**config.mk**
```make
export PLATFORM = ihp-sg13g2
export DESIGN_NAME = branch_flag_unit_flat
export DESIGN_NICKNAME = d
export VERILOG_FILES = /design/src/rtl/branch_flag_pkg.sv /design/src/rtl/branch_flag_unit_if.sv /design/src/rtl/return_addr_stack.sv /design/src/rtl/branch_flag_unit.sv /design/src/flat_wrapper.sv
export SDC_FILE = /design/constraint.sdc
export NUM_CORES = 1
export LEC_CHECK = 0
export ABC_CLOCK_PERIOD_IN_PS = 4700
export BUFFER_PORTS_ARGS = -buffer_cell sg13g2_buf_4
export CAP_MARGIN = 10
export CORE_MARGIN = 20
export CORE_UTILIZATION = 40
export CTS_BUF_LIST = sg13g2_buf_8 sg13g2_buf_16
export DETAILED_ROUTE_END_ITERATION = 8
export PLACE_DENSITY_LB_ADDON = 0.3
export SYNTH_ARGS = -nofsm -noshare
export SYNTH_HDL_FRONTEND = slang
export SYNTH_HIERARCHICAL = 1
export SYNTH_SLANG_ARGS = --single-unit
```
**constraint.sdc**
```tcl
create_clock -name clk -period 4.7 [get_ports clk]
set_clock_uncertainty 0.1 [all_clocks]
set_input_delay 0.47 -clock clk [delete_from_list [all_inputs] [get_ports clk]]
set_output_delay 0.47 -clock clk [all_outputs]
set_load 0.005 [all_outputs]
```
**src/rtl/branch_flag_pkg.sv**
```systemverilog
// ============================================================================
// Module      : branch_flag_pkg
// Description : Condition codes, FSM encoding, flag bit indices and branch
//               condition helpers shared by the branch flag unit.
// Revision    : 1.0 - initial release
// ============================================================================
`default_nettype none

package branch_flag_pkg;

    localparam logic [3:0] COND_BR   = 4'd0;
    localparam logic [3:0] COND_BLTZ = 4'd1;
    localparam logic [3:0] COND_BZ   = 4'd2;
    localparam logic [3:0] COND_BNZ  = 4'd3;
    localparam logic [3:0] COND_BCY  = 4'd4;
    localparam logic [3:0] COND_BNCY = 4'd5;
    localparam logic [3:0] COND_BS   = 4'd6;
    localparam logic [3:0] COND_BNS  = 4'd7;
    localparam logic [3:0] COND_BV   = 4'd8;
    localparam logic [3:0] COND_BNV  = 4'd9;
    localparam logic [3:0] COND_CALL = 4'd10;
    localparam logic [3:0] COND_RET  = 4'd11;

    localparam logic [1:0] ST_IDLE = 2'd0;
    localparam logic [1:0] ST_WAIT = 2'd1;
    localparam logic [1:0] ST_RESP = 2'd2;

    localparam int FLAG_Z = 3;
    localparam int FLAG_C = 2;
    localparam int FLAG_S = 1;
    localparam int FLAG_V = 0;

    function automatic logic is_flag_cond(input logic [3:0] cond);
        return (cond >= COND_BCY) && (cond <= COND_BNV);
    endfunction

    function automatic logic cond_taken(input logic [3:0]  cond,
                                        input logic [3:0]  flags,
                                        input logic [31:0] rs);
        logic taken;
        taken = 1'b0;
        case (cond)
            COND_BR:   taken = 1'b1;
            COND_BLTZ: taken = rs[31];
            COND_BZ:   taken = (rs == 32'd0);
            COND_BNZ:  taken = (rs != 32'd0);
            COND_BCY:  taken = flags[FLAG_C];
            COND_BNCY: taken = !flags[FLAG_C];
            COND_BS:   taken = flags[FLAG_S];
            COND_BNS:  taken = !flags[FLAG_S];
            COND_BV:   taken = flags[FLAG_V];
            COND_BNV:  taken = !flags[FLAG_V];
            COND_CALL: taken = 1'b1;
            COND_RET:  taken = 1'b1;
            default:   taken = 1'b0;
        endcase
        return taken;
    endfunction

endpackage

`default_nettype wire

```
**src/rtl/branch_flag_unit_if.sv**
```systemverilog
// ============================================================================
// Module      : branch_flag_unit_if
// Description : Branch request / resolution handshake between decode and the
//               branch flag unit.
// Revision    : 1.0 - initial release
// ============================================================================
`default_nettype none

interface branch_flag_unit_if #(
    parameter int ADDR_W = 32
);
    logic              br_valid;
    logic              br_ready;
    logic [3:0]        br_cond;
    logic [ADDR_W-1:0] br_pc;
    logic [ADDR_W-1:0] br_target;
    logic [31:0]       br_rs_val;
    logic              res_valid;
    logic              res_ready;
    logic              res_taken;
    logic [ADDR_W-1:0] res_next_pc;
    logic              res_link_valid;
    logic [ADDR_W-1:0] res_link;

    modport master (
        output br_valid, br_cond, br_pc, br_target, br_rs_val, res_ready,
        input  br_ready, res_valid, res_taken, res_next_pc, res_link_valid, res_link
    );

    modport slave (
        input  br_valid, br_cond, br_pc, br_target, br_rs_val, res_ready,
        output br_ready, res_valid, res_taken, res_next_pc, res_link_valid, res_link
    );
endinterface

`default_nettype wire

```
**src/rtl/return_addr_stack.sv**
```systemverilog
// ============================================================================
// Module      : return_addr_stack
// Description : Circular return-address stack; a push when full overwrites the
//               oldest entry. Built only when BRANCH_FLAG_RAS_EN is defined.
// Revision    : 1.0 - initial release
// ============================================================================
`default_nettype none

`ifdef BRANCH_FLAG_RAS_EN
module return_addr_stack #(
    parameter int WIDTH = 32,
    parameter int DEPTH = 4
) (
    input  logic             clk,
    input  logic             rst,
    input  logic             push,
    input  logic             pop,
    input  logic [WIDTH-1:0] push_data,
    output logic [WIDTH-1:0] top,
    output logic             empty,
    output logic             full
);
    localparam int PTR_W = (DEPTH > 1) ? $clog2(DEPTH) : 1;
    localparam int CNT_W = $clog2(DEPTH + 1);

    logic [WIDTH-1:0] r_mem [DEPTH];
    logic [PTR_W-1:0] r_wr_ptr;
    logic [CNT_W-1:0] r_count;
    logic [PTR_W-1:0] w_top_idx;
    logic [PTR_W-1:0] w_next_ptr;

    // r_wr_ptr is the next free slot; the top lives one slot behind it
    assign w_top_idx  = (r_wr_ptr == '0) ? PTR_W'(DEPTH - 1) : r_wr_ptr - PTR_W'(1);
    assign w_next_ptr = (r_wr_ptr == PTR_W'(DEPTH - 1)) ? '0 : r_wr_ptr + PTR_W'(1);
    assign top        = r_mem[w_top_idx];
    assign empty      = (r_count == '0);
    assign full       = (r_count == CNT_W'(DEPTH));

    always_ff @(posedge clk or posedge rst) begin
        if (rst) begin
            r_wr_ptr <= '0;
            r_count  <= '0;
        end else if (push) begin
            r_wr_ptr <= w_next_ptr;
            if (!full) begin
                r_count <= r_count + CNT_W'(1);
            end
        end else if (pop && !empty) begin
            r_wr_ptr <= w_top_idx;
            r_count  <= r_count - CNT_W'(1);
        end
    end

    always_ff @(posedge clk) begin
        if (push) begin
            r_mem[r_wr_ptr] <= push_data;
        end
    end
endmodule
`endif

`default_nettype wire

```
**src/rtl/branch_flag_unit.sv**
```systemverilog
// ============================================================================
// Module      : branch_flag_unit
// Description : Architectural flag register plus KGP-RISC branch resolver with
//               flag-writer interlock. Optional RAS via BRANCH_FLAG_RAS_EN.
// Revision    : 1.0 - initial release
// ============================================================================
`default_nettype none

module branch_flag_unit
    import branch_flag_pkg::*;
#(
    parameter int ADDR_W    = 32,
    parameter int PEND_W    = 2,
    parameter int RAS_DEPTH = 4
) (
    input  logic                clk,
    input  logic                rst,
    input  logic                flag_pend_set,
    input  logic                flag_wr_en,
    input  logic [3:0]          flag_in,
    output logic [3:0]          flags_q,
    branch_flag_unit_if.slave   bus
);
    logic [1:0]        r_state;
    logic [3:0]        r_cond;
    logic [ADDR_W-1:0] r_pc;
    logic [ADDR_W-1:0] r_target;
    logic [31:0]       r_rs;
    logic [3:0]        r_flags;
    logic [PEND_W-1:0] r_pend_cnt;
    logic              r_res_taken;
    logic [ADDR_W-1:0] r_res_next_pc;
    logic              r_res_link_valid;
    logic [ADDR_W-1:0] r_res_link;

    logic [ADDR_W-1:0] w_pc_plus4;
    logic              w_stall;
    logic              w_eval;
    logic              w_taken;
    logic [ADDR_W-1:0] w_next_pc;
    logic              w_ret_from_ras;
    logic [ADDR_W-1:0] w_ras_top;

    assign w_pc_plus4 = r_pc + ADDR_W'(4);
    // A flag write in the same cycle also stalls, so the new value is used
    assign w_stall    = is_flag_cond(r_cond) && ((r_pend_cnt != '0) || flag_wr_en);
    assign w_eval     = (r_state == ST_WAIT) && !w_stall;
    assign w_taken    = cond_taken(r_cond, r_flags, r_rs);

`ifdef BRANCH_FLAG_RAS_EN
    logic w_ras_empty;
    logic w_ras_full;

    return_addr_stack #(
        .WIDTH (ADDR_W),
        .DEPTH (RAS_DEPTH)
    ) u_ras (
        .clk       (clk),
        .rst       (rst),
        .push      (w_eval && (r_cond == COND_CALL)),
        .pop       (w_eval && (r_cond == COND_RET)),
        .push_data (w_pc_plus4),
        .top       (w_ras_top),
        .empty     (w_ras_empty),
        .full      (w_ras_full)
    );

    assign w_ret_from_ras = !w_ras_empty;
`else
    assign w_ret_from_ras = 1'b0;
    assign w_ras_top      = '0;
`endif

    always_comb begin
        w_next_pc = w_pc_plus4;
        if (r_cond == COND_RET) begin
            w_next_pc = w_ret_from_ras ? w_ras_top : r_rs[ADDR_W-1:0];
        end else if (w_taken) begin
            w_next_pc = r_target;
        end
    end

    always_ff @(posedge clk or posedge rst) begin
        if (rst) begin
            r_state          <= ST_IDLE;
            r_cond           <= '0;
            r_pc             <= '0;
            r_target         <= '0;
            r_rs             <= '0;
            r_flags          <= '0;
            r_pend_cnt       <= '0;
            r_res_taken      <= 1'b0;
            r_res_next_pc    <= '0;
            r_res_link_valid <= 1'b0;
            r_res_link       <= '0;
        end else begin
            if (flag_wr_en) begin
                r_flags <= flag_in;
            end

            // Saturate at both ends: overflow is a protocol error, underflow an untracked writer
            case ({flag_pend_set, flag_wr_en})
                2'b10: if (r_pend_cnt != {PEND_W{1'b1}}) r_pend_cnt <= r_pend_cnt + PEND_W'(1);
                2'b01: if (r_pend_cnt != '0)             r_pend_cnt <= r_pend_cnt - PEND_W'(1);
                default: ;
            endcase

            case (r_state)
                ST_IDLE: begin
                    if (bus.br_valid) begin
                        r_cond   <= bus.br_cond;
                        r_pc     <= bus.br_pc;
                        r_target <= bus.br_target;
                        r_rs     <= bus.br_rs_val;
                        r_state  <= ST_WAIT;
                    end
                end
                ST_WAIT: begin
                    if (w_eval) begin
                        r_res_taken      <= w_taken;
                        r_res_next_pc    <= w_next_pc;
                        r_res_link_valid <= (r_cond == COND_CALL);
                        r_res_link       <= (r_cond == COND_CALL) ? w_pc_plus4 : '0;
                        r_state          <= ST_RESP;
                    end
                end
                ST_RESP: begin
                    if (bus.res_ready) begin
                        r_state <= ST_IDLE;
                    end
                end
                default: r_state <= ST_IDLE;
            endcase
        end
    end

    assign flags_q            = r_flags;
    assign bus.br_ready       = (r_state == ST_IDLE);
    assign bus.res_valid      = (r_state == ST_RESP);
    assign bus.res_taken      = r_res_taken;
    assign bus.res_next_pc    = r_res_next_pc;
    assign bus.res_link_valid = r_res_link_valid;
    assign bus.res_link       = r_res_link;
endmodule

`default_nettype wire

```
**src/flat_wrapper.sv**
```systemverilog
// flat-port wrapper written by rule: the top's interface ports become plain ports
module branch_flag_unit_flat import branch_flag_pkg::*;
#(
    parameter int ADDR_W    = 32,
    parameter int PEND_W    = 2,
    parameter int RAS_DEPTH = 4
)
  (clk, rst, flag_pend_set, flag_wr_en, flag_in, flags_q, bus_br_valid, bus_br_cond, bus_br_pc, bus_br_target, bus_br_rs_val, bus_res_ready, bus_br_ready, bus_res_valid, bus_res_taken, bus_res_next_pc, bus_res_link_valid, bus_res_link);
  branch_flag_unit_if #(.ADDR_W(ADDR_W)) bus_i ();
  input  logic clk;
  input  logic rst;
  input  logic flag_pend_set;
  input  logic flag_wr_en;
  input  logic [3:0] flag_in;
  output logic [3:0] flags_q;
  input wire logic [$bits(bus_i.br_valid)-1:0] bus_br_valid;
  input wire logic [$bits(bus_i.br_cond)-1:0] bus_br_cond;
  input wire logic [$bits(bus_i.br_pc)-1:0] bus_br_pc;
  input wire logic [$bits(bus_i.br_target)-1:0] bus_br_target;
  input wire logic [$bits(bus_i.br_rs_val)-1:0] bus_br_rs_val;
  input wire logic [$bits(bus_i.res_ready)-1:0] bus_res_ready;
  output wire logic [$bits(bus_i.br_ready)-1:0] bus_br_ready;
  output wire logic [$bits(bus_i.res_valid)-1:0] bus_res_valid;
  output wire logic [$bits(bus_i.res_taken)-1:0] bus_res_taken;
  output wire logic [$bits(bus_i.res_next_pc)-1:0] bus_res_next_pc;
  output wire logic [$bits(bus_i.res_link_valid)-1:0] bus_res_link_valid;
  output wire logic [$bits(bus_i.res_link)-1:0] bus_res_link;
  assign bus_i.br_valid = bus_br_valid;
  assign bus_i.br_cond = bus_br_cond;
  assign bus_i.br_pc = bus_br_pc;
  assign bus_i.br_target = bus_br_target;
  assign bus_i.br_rs_val = bus_br_rs_val;
  assign bus_i.res_ready = bus_res_ready;
  assign bus_br_ready = bus_i.br_ready;
  assign bus_res_valid = bus_i.res_valid;
  assign bus_res_taken = bus_i.res_taken;
  assign bus_res_next_pc = bus_i.res_next_pc;
  assign bus_res_link_valid = bus_i.res_link_valid;
  assign bus_res_link = bus_i.res_link;
  branch_flag_unit #(.ADDR_W(ADDR_W), .PEND_W(PEND_W), .RAS_DEPTH(RAS_DEPTH)) u_core (.clk(clk), .rst(rst), .flag_pend_set(flag_pend_set), .flag_wr_en(flag_wr_en), .flag_in(flag_in), .flags_q(flags_q), .bus(bus_i));
endmodule
```
======== After elaboration in Yosys (flattened, before gate mapping) ========
Cells that the tools add are included.
W data, S select, Z words.
word-level totals
  flip-flop bits (word level) ............. 174
  input bits .............................. 110
  output and inout bits ................... 72
  logic and storage cells ................. 67
cells by class
  add/subtract/negate cells ............... 3
  order comparisons ....................... 2
  equality and inequality tests ........... 21
  mux-type cells .......................... 11
  reductions and logical operators ........ 19
operators by type and width
  kind                     count
  $mux W32                 3
  $add A32 B3 Y32 const B  1
  $logic_not A32 Y1        1
  $reduce_bool A32 Y1      1
  $eq A4 B3 Y1 const B     4
  $eq A4 B4 Y1 const B     4
  $mux W2                  5
  $pmux W1 S10             1
  $eq A4 B2 Y1 const B     2
  $ne A2 B1 Y1 const B     3
  $ne A2 B2 Y1 const B     3
  $pmux W2 S3              1
  $reduce_and A3 Y1        2
  $eq A2 B1 Y1 const B     2
  $eq A2 B2 Y1 const B     2
  $eq A4 B1 Y1 const B     1
  $ge A4 B3 Y1 const B     1
  $le A4 B4 Y1 const B     1
  $logic_not A1 Y1         4
  $logic_not A4 Y1         1
  $pmux W2 S2              1
  $reduce_and A2 Y1        2
  $reduce_bool A2 Y1       2
  $logic_and A1 B1 Y1      3
  other kinds (5)          5

======== Logic depth before layout (Yosys ltp) ========
  depth after elaboration ................. 7
  gate-level depth with buffers ........... 11
  depth with buffers taken out ............ 7

======== Worst setup path before layout ========
No wires, ideal clock.
  path type ............................... input to register
  from .................................... input flag_wr_en
  to ...................................... register u_core.r_res_next_pc[10], in the netlist u_core/bus.res_next_pc[10]
  library setup time ...................... 0.122 ns
  data arrival time ....................... 1.474 ns
  path slack .............................. 3.004 ns
  stages .................................. 10
  path through ............................ buf_1 > nor2_1 > a22oi_1 > nand2b_1 > buf_2 > nor2_1 > buf_16 > buf_1 > nand3b_1 > nand4_1
on the way
  word-level cells in the longest chain between the ends .. 5
ends and longest elaborated chain
  item                         RTL line                 source
  from (decl)                  flat_wrapper.sv:13       input logic flag_wr_en;
  $logic_or A1 B1 Y1           branch_flag_unit.sv:46   assign w_stall = is_flag_cond(r_cond) && ((r_pend_cnt != '0) || flag_wr_en);
  $logic_and A1 B1 Y1          branch_flag_unit.sv:46
  $logic_not A1 Y1             branch_flag_unit.sv:47   assign w_eval = (r_state == ST_WAIT) && !w_stall;
  $logic_and A1 B1 Y1          branch_flag_unit.sv:47
  $reduce_and A2 Y1 (no line)  -
  to (signal assigned)         branch_flag_unit.sv:121  r_res_next_pc <= w_next_pc;
  to (decl)                    branch_flag_unit.sv:32   logic [ADDR_W-1:0] r_res_next_pc;
Every way passes these cells.
A chain may end at the register's enable or synchronous reset.

======== Final worst setup path ========
  from .................................... register u_core.r_rs[1]
  to ...................................... register u_core.r_res_next_pc[19], in the netlist u_core/bus.res_next_pc[19]
on the way
  word-level cells in the longest chain between the ends .. 4
ends and longest elaborated chain
  item                                                      RTL line                                      source
  from (decl)                                               branch_flag_unit.sv:28                        logic [31:0] r_rs;
  from (signal assigned)                                    branch_flag_unit.sv:114                       r_rs <= bus.br_rs_val;
  $logic_not A32 Y1 or $reduce_bool A32 Y1 (tied branches)  branch_flag_pkg.sv:45, branch_flag_pkg.sv:46
  $pmux W1 S10 (*)                                          branch_flag_pkg.sv:42                         case (cond)
  $mux W32 (*)                                              branch_flag_unit.sv:78                        end else if (w_taken) begin
  $mux W32 (*)                                              branch_flag_unit.sv:76                        if (r_cond == COND_RET) begin
Mark *: on every way between the ends. The rest lies on a longest branch, timed or not.

==> flow_metrics.env <==
export IMPL_status="finished, violations left"
export IMPL_violations="fanout limit"
export IMPL_synthToLayoutAreaGrowth_pct=29.7
export IMPL_nNetsFinal=1071
export IMPL_first_pass_iters=4
export IMPL_die_w_um=231
export IMPL_coreArea_sq_um=35200
export IMPL_slew_violations=0
export IMPL_r2r_cells=9
export IMPL_yosysWarnings=4
export IMPL_synth_cell_type_count=30
export IMPL_syn_area_sq_um=14500
export IMPL_slew_headroom_pct=81.8
export IMPL_die_area_sq_um=53200
export IMPL_insertion_delay_ps=370
export IMPL_drv_cap=0
export IMPL_start_util_pct=41.3
export IMPL_avgSynthCellArea_sq_um=20.7
export IMPL_grt_max_degree=17
export IMPL_cts_resized=0
export IMPL_cts_made_buffers=49
export IMPL_crit_type="flip-flop to flip-flop"
export IMPL_metal3WireLength_um=16400
export IMPL_via_per_inst=6.21
export IMPL_fmax_ghz=0.443
export IMPL_timing_setup_tns_ps=0
export IMPL_htreeDepth=5
export IMPL_hold_buffers=0
export IMPL_required_ps=4840
export IMPL_gp_congestion=0.569
export IMPL_synthesis_nets=810
export IMPL_drv_fanout=1
export IMPL_grt_pass1_vias=6728
export IMPL_crit_fanout=8
export IMPL_hold_path_class="input pin to flip-flop"
export IMPL_setup_viol=0
export IMPL_pin_count=182
export IMPL_dp_cells=910
export IMPL_overflow=0
export IMPL_drtAntennaViolNets=0
export IMPL_fin_cells=973
export IMPL_fin_crit_sh_pct=48.1
export IMPL_postRouteWirelength_um=33500
export IMPL_worstPathArrival_ps=2400
export IMPL_total_leakage_power_nw=1180
export IMPL_route_detailed_drc=0
export IMPL_syn_instance_count=700
export IMPL_ir_drop_mv=3.33
export IMPL_ys_ff_latch=174
export IMPL_track_usage_pct=8.34
export IMPL_rsz0062_at_grt="false"
export IMPL_hpwl_um=26900
export IMPL_fp_dieH_um=231
export IMPL_vias=6042
export IMPL_clk_pin_slew_ps=30
export IMPL_cp_end_kind="flip-flop"
export IMPL_clk_path_buf_depth=3
export IMPL_metal4_length_um=472
export IMPL_routedLengthmetal2_um=16600
export IMPL_clockRootBuffer="buf_8"
export IMPL_tap_cells=0
export IMPL_min_period_ps=2260
export IMPL_core_rowCount=49
export IMPL_cts_sinks=174
export IMPL_drt_iter0_drc=202
export IMPL_powerDensity_nw_per_um2=339
export IMPL_grt_pass1_wl_um=50300
export IMPL_post_cts_setup_buffers=0
export IMPL_critPathLaunchType="flip-flop"
export IMPL_cts_tree="built"
export IMPL_tightest_slew_ps=455
export IMPL_hold_depth=2
export IMPL_hold_viol_final=0
export IMPL_routedWlPerCell_um=34.4
export IMPL_yosysSeqAreaShare_pct=58.7
export IMPL_port_buffers=181
export IMPL_diodes=0
export IMPL_antenna_found_initial=0
export IMPL_drive_gt1_share_pct=24.3
==> report_power, final <==
group | total, mW | internal (mW) | switching, mW
Combinational | 1.59 | 0.854 | 0.737
Sequential | 3.29 | 2.93 | 0.357
Clock | 1.50 | 1.02 | 0.478
Total | 6.38 | 4.80 | 1.57
==> registers in the layout (all words and copies together), names as in the netlist <==
signal,flops
u_core/r_rs,32
u_core/bus.res_next_pc,32
u_core/bus.res_link,32
u_core/flags_q,4
u_core/bus.res_link_valid,1
u_core/r_state,2
u_core/r_pend_cnt,2
u_core/r_target,32
u_core/bus.res_taken,1
u_core/r_pc,32
u_core/r_cond,4
==> synth_stat cells, drive strengths merged <==
cell type	instances	area (sq um)
or2	2	18.1
nand3	77	699
inv	5	27.2
nand2	73	530
nand2b	8	72.6
o21ai	33	299
nor2b	12	112
and4	2	29.0
buf	56	508
xor2	18	261
and3	5	63.5
mux2	105	1910
and2	6	54.4
nand4	37	403
a21o	9	114
nand3b	28	356
a22oi	2	21.7
nor4	8	98.0
xnor2	11	160
a21oi	4	36.3
nor3	14	149
nor2	11	83.5
dfrbpq	174	8520
==> layout by cell type, fill, tap and decap left out, drive strengths merged <==
master and n:
nand3b 28, or2 2, nand2 73, nor2b 12, nor3 14, nand4 37, nor4 8, a22oi 2
buf 315, nand2b 8, and4 2, a21o 9, xnor2 11, and2 6, a21oi 4, and3 5
o21ai 33, nand3 77, inv 19, dfrbpq 174, xor2 18, mux2 105, nor2 11
==> layer usage <==
| layer | track usage, % | share of wire, % |
|---|---|---|
| Metal2 | 19.2 | 50 |
| Metal5 | 0 | 0 |
| Metal3 | 14.6 | 49 |
| Metal4 | 0 | 1.4 |
==> area by class of cell <==
class	instances	area, sq um
clock buffers	49	1500
repair buffers	266	3240
multi-input cells	465	5460
fillers	1866	16400
inverters	5	27.2
flip-flops and latches	174	8520
clock inverters	14	76.2
==> stage by stage <==
step | hold slack, ps | power (mW) | cell area, sq um | util (%) | setup slack, ps
CTS | 164 | 6.41 | 18800 | 53.5 | 2430
detailed placement | 181 | 4.90 | 17300 | 49.0 | 2340
global placement | 180 | 4.87 | 17300 | 49.0 | 2430
global route | 154 | 6.68 | 18800 | 53.5 | 2220
floorplan | 154 | 4.25 | 14500 | - | 965
finish | 188 | 6.38 | 18800 | 53.5 | 2440
==> cell families after synthesis <==
family	after synthesis	synth area share, %
AND/OR/NAND/NOR	283	18.4
buffers and inverters	61	3.69
XOR/XNOR	29	2.90
flip-flops	174	58.7
AO/OA/AOI/OAI	48	3.25
multiplexers	105	13.1
==> worst max-delay path, cell delays in order (launching register included) <==
cell      delay (ps)
dfrbpq_1         190
nor4_1           330
nand4_1          180
nor3_1           160
mux2_1           210
nor2_1           270
buf_1            240
buf_1            240
nand3b_1         140
nand4_1           80
==> path summary, 6_finish.rpt <==
path | start | to | slack [ps]
setup / recovery | u_core/r_rs[1] | u_core/bus.res_next_pc[19] | 2440
hold / removal | bus_br_pc[4] | u_core/r_pc[4] | 190
setup reg to reg | u_core/r_rs[1] | u_core/bus.res_next_pc[19] | 2440
hold reg to reg | u_core/bus.res_link[12] | u_core/bus.res_link[12] | 190
max in group asynchronous | rst | u_core/r_pend_cnt[1] | 2990
min in group asynchronous | rst | u_core/bus.res_link[18] | 270
(Power assumes the default switching activity.)
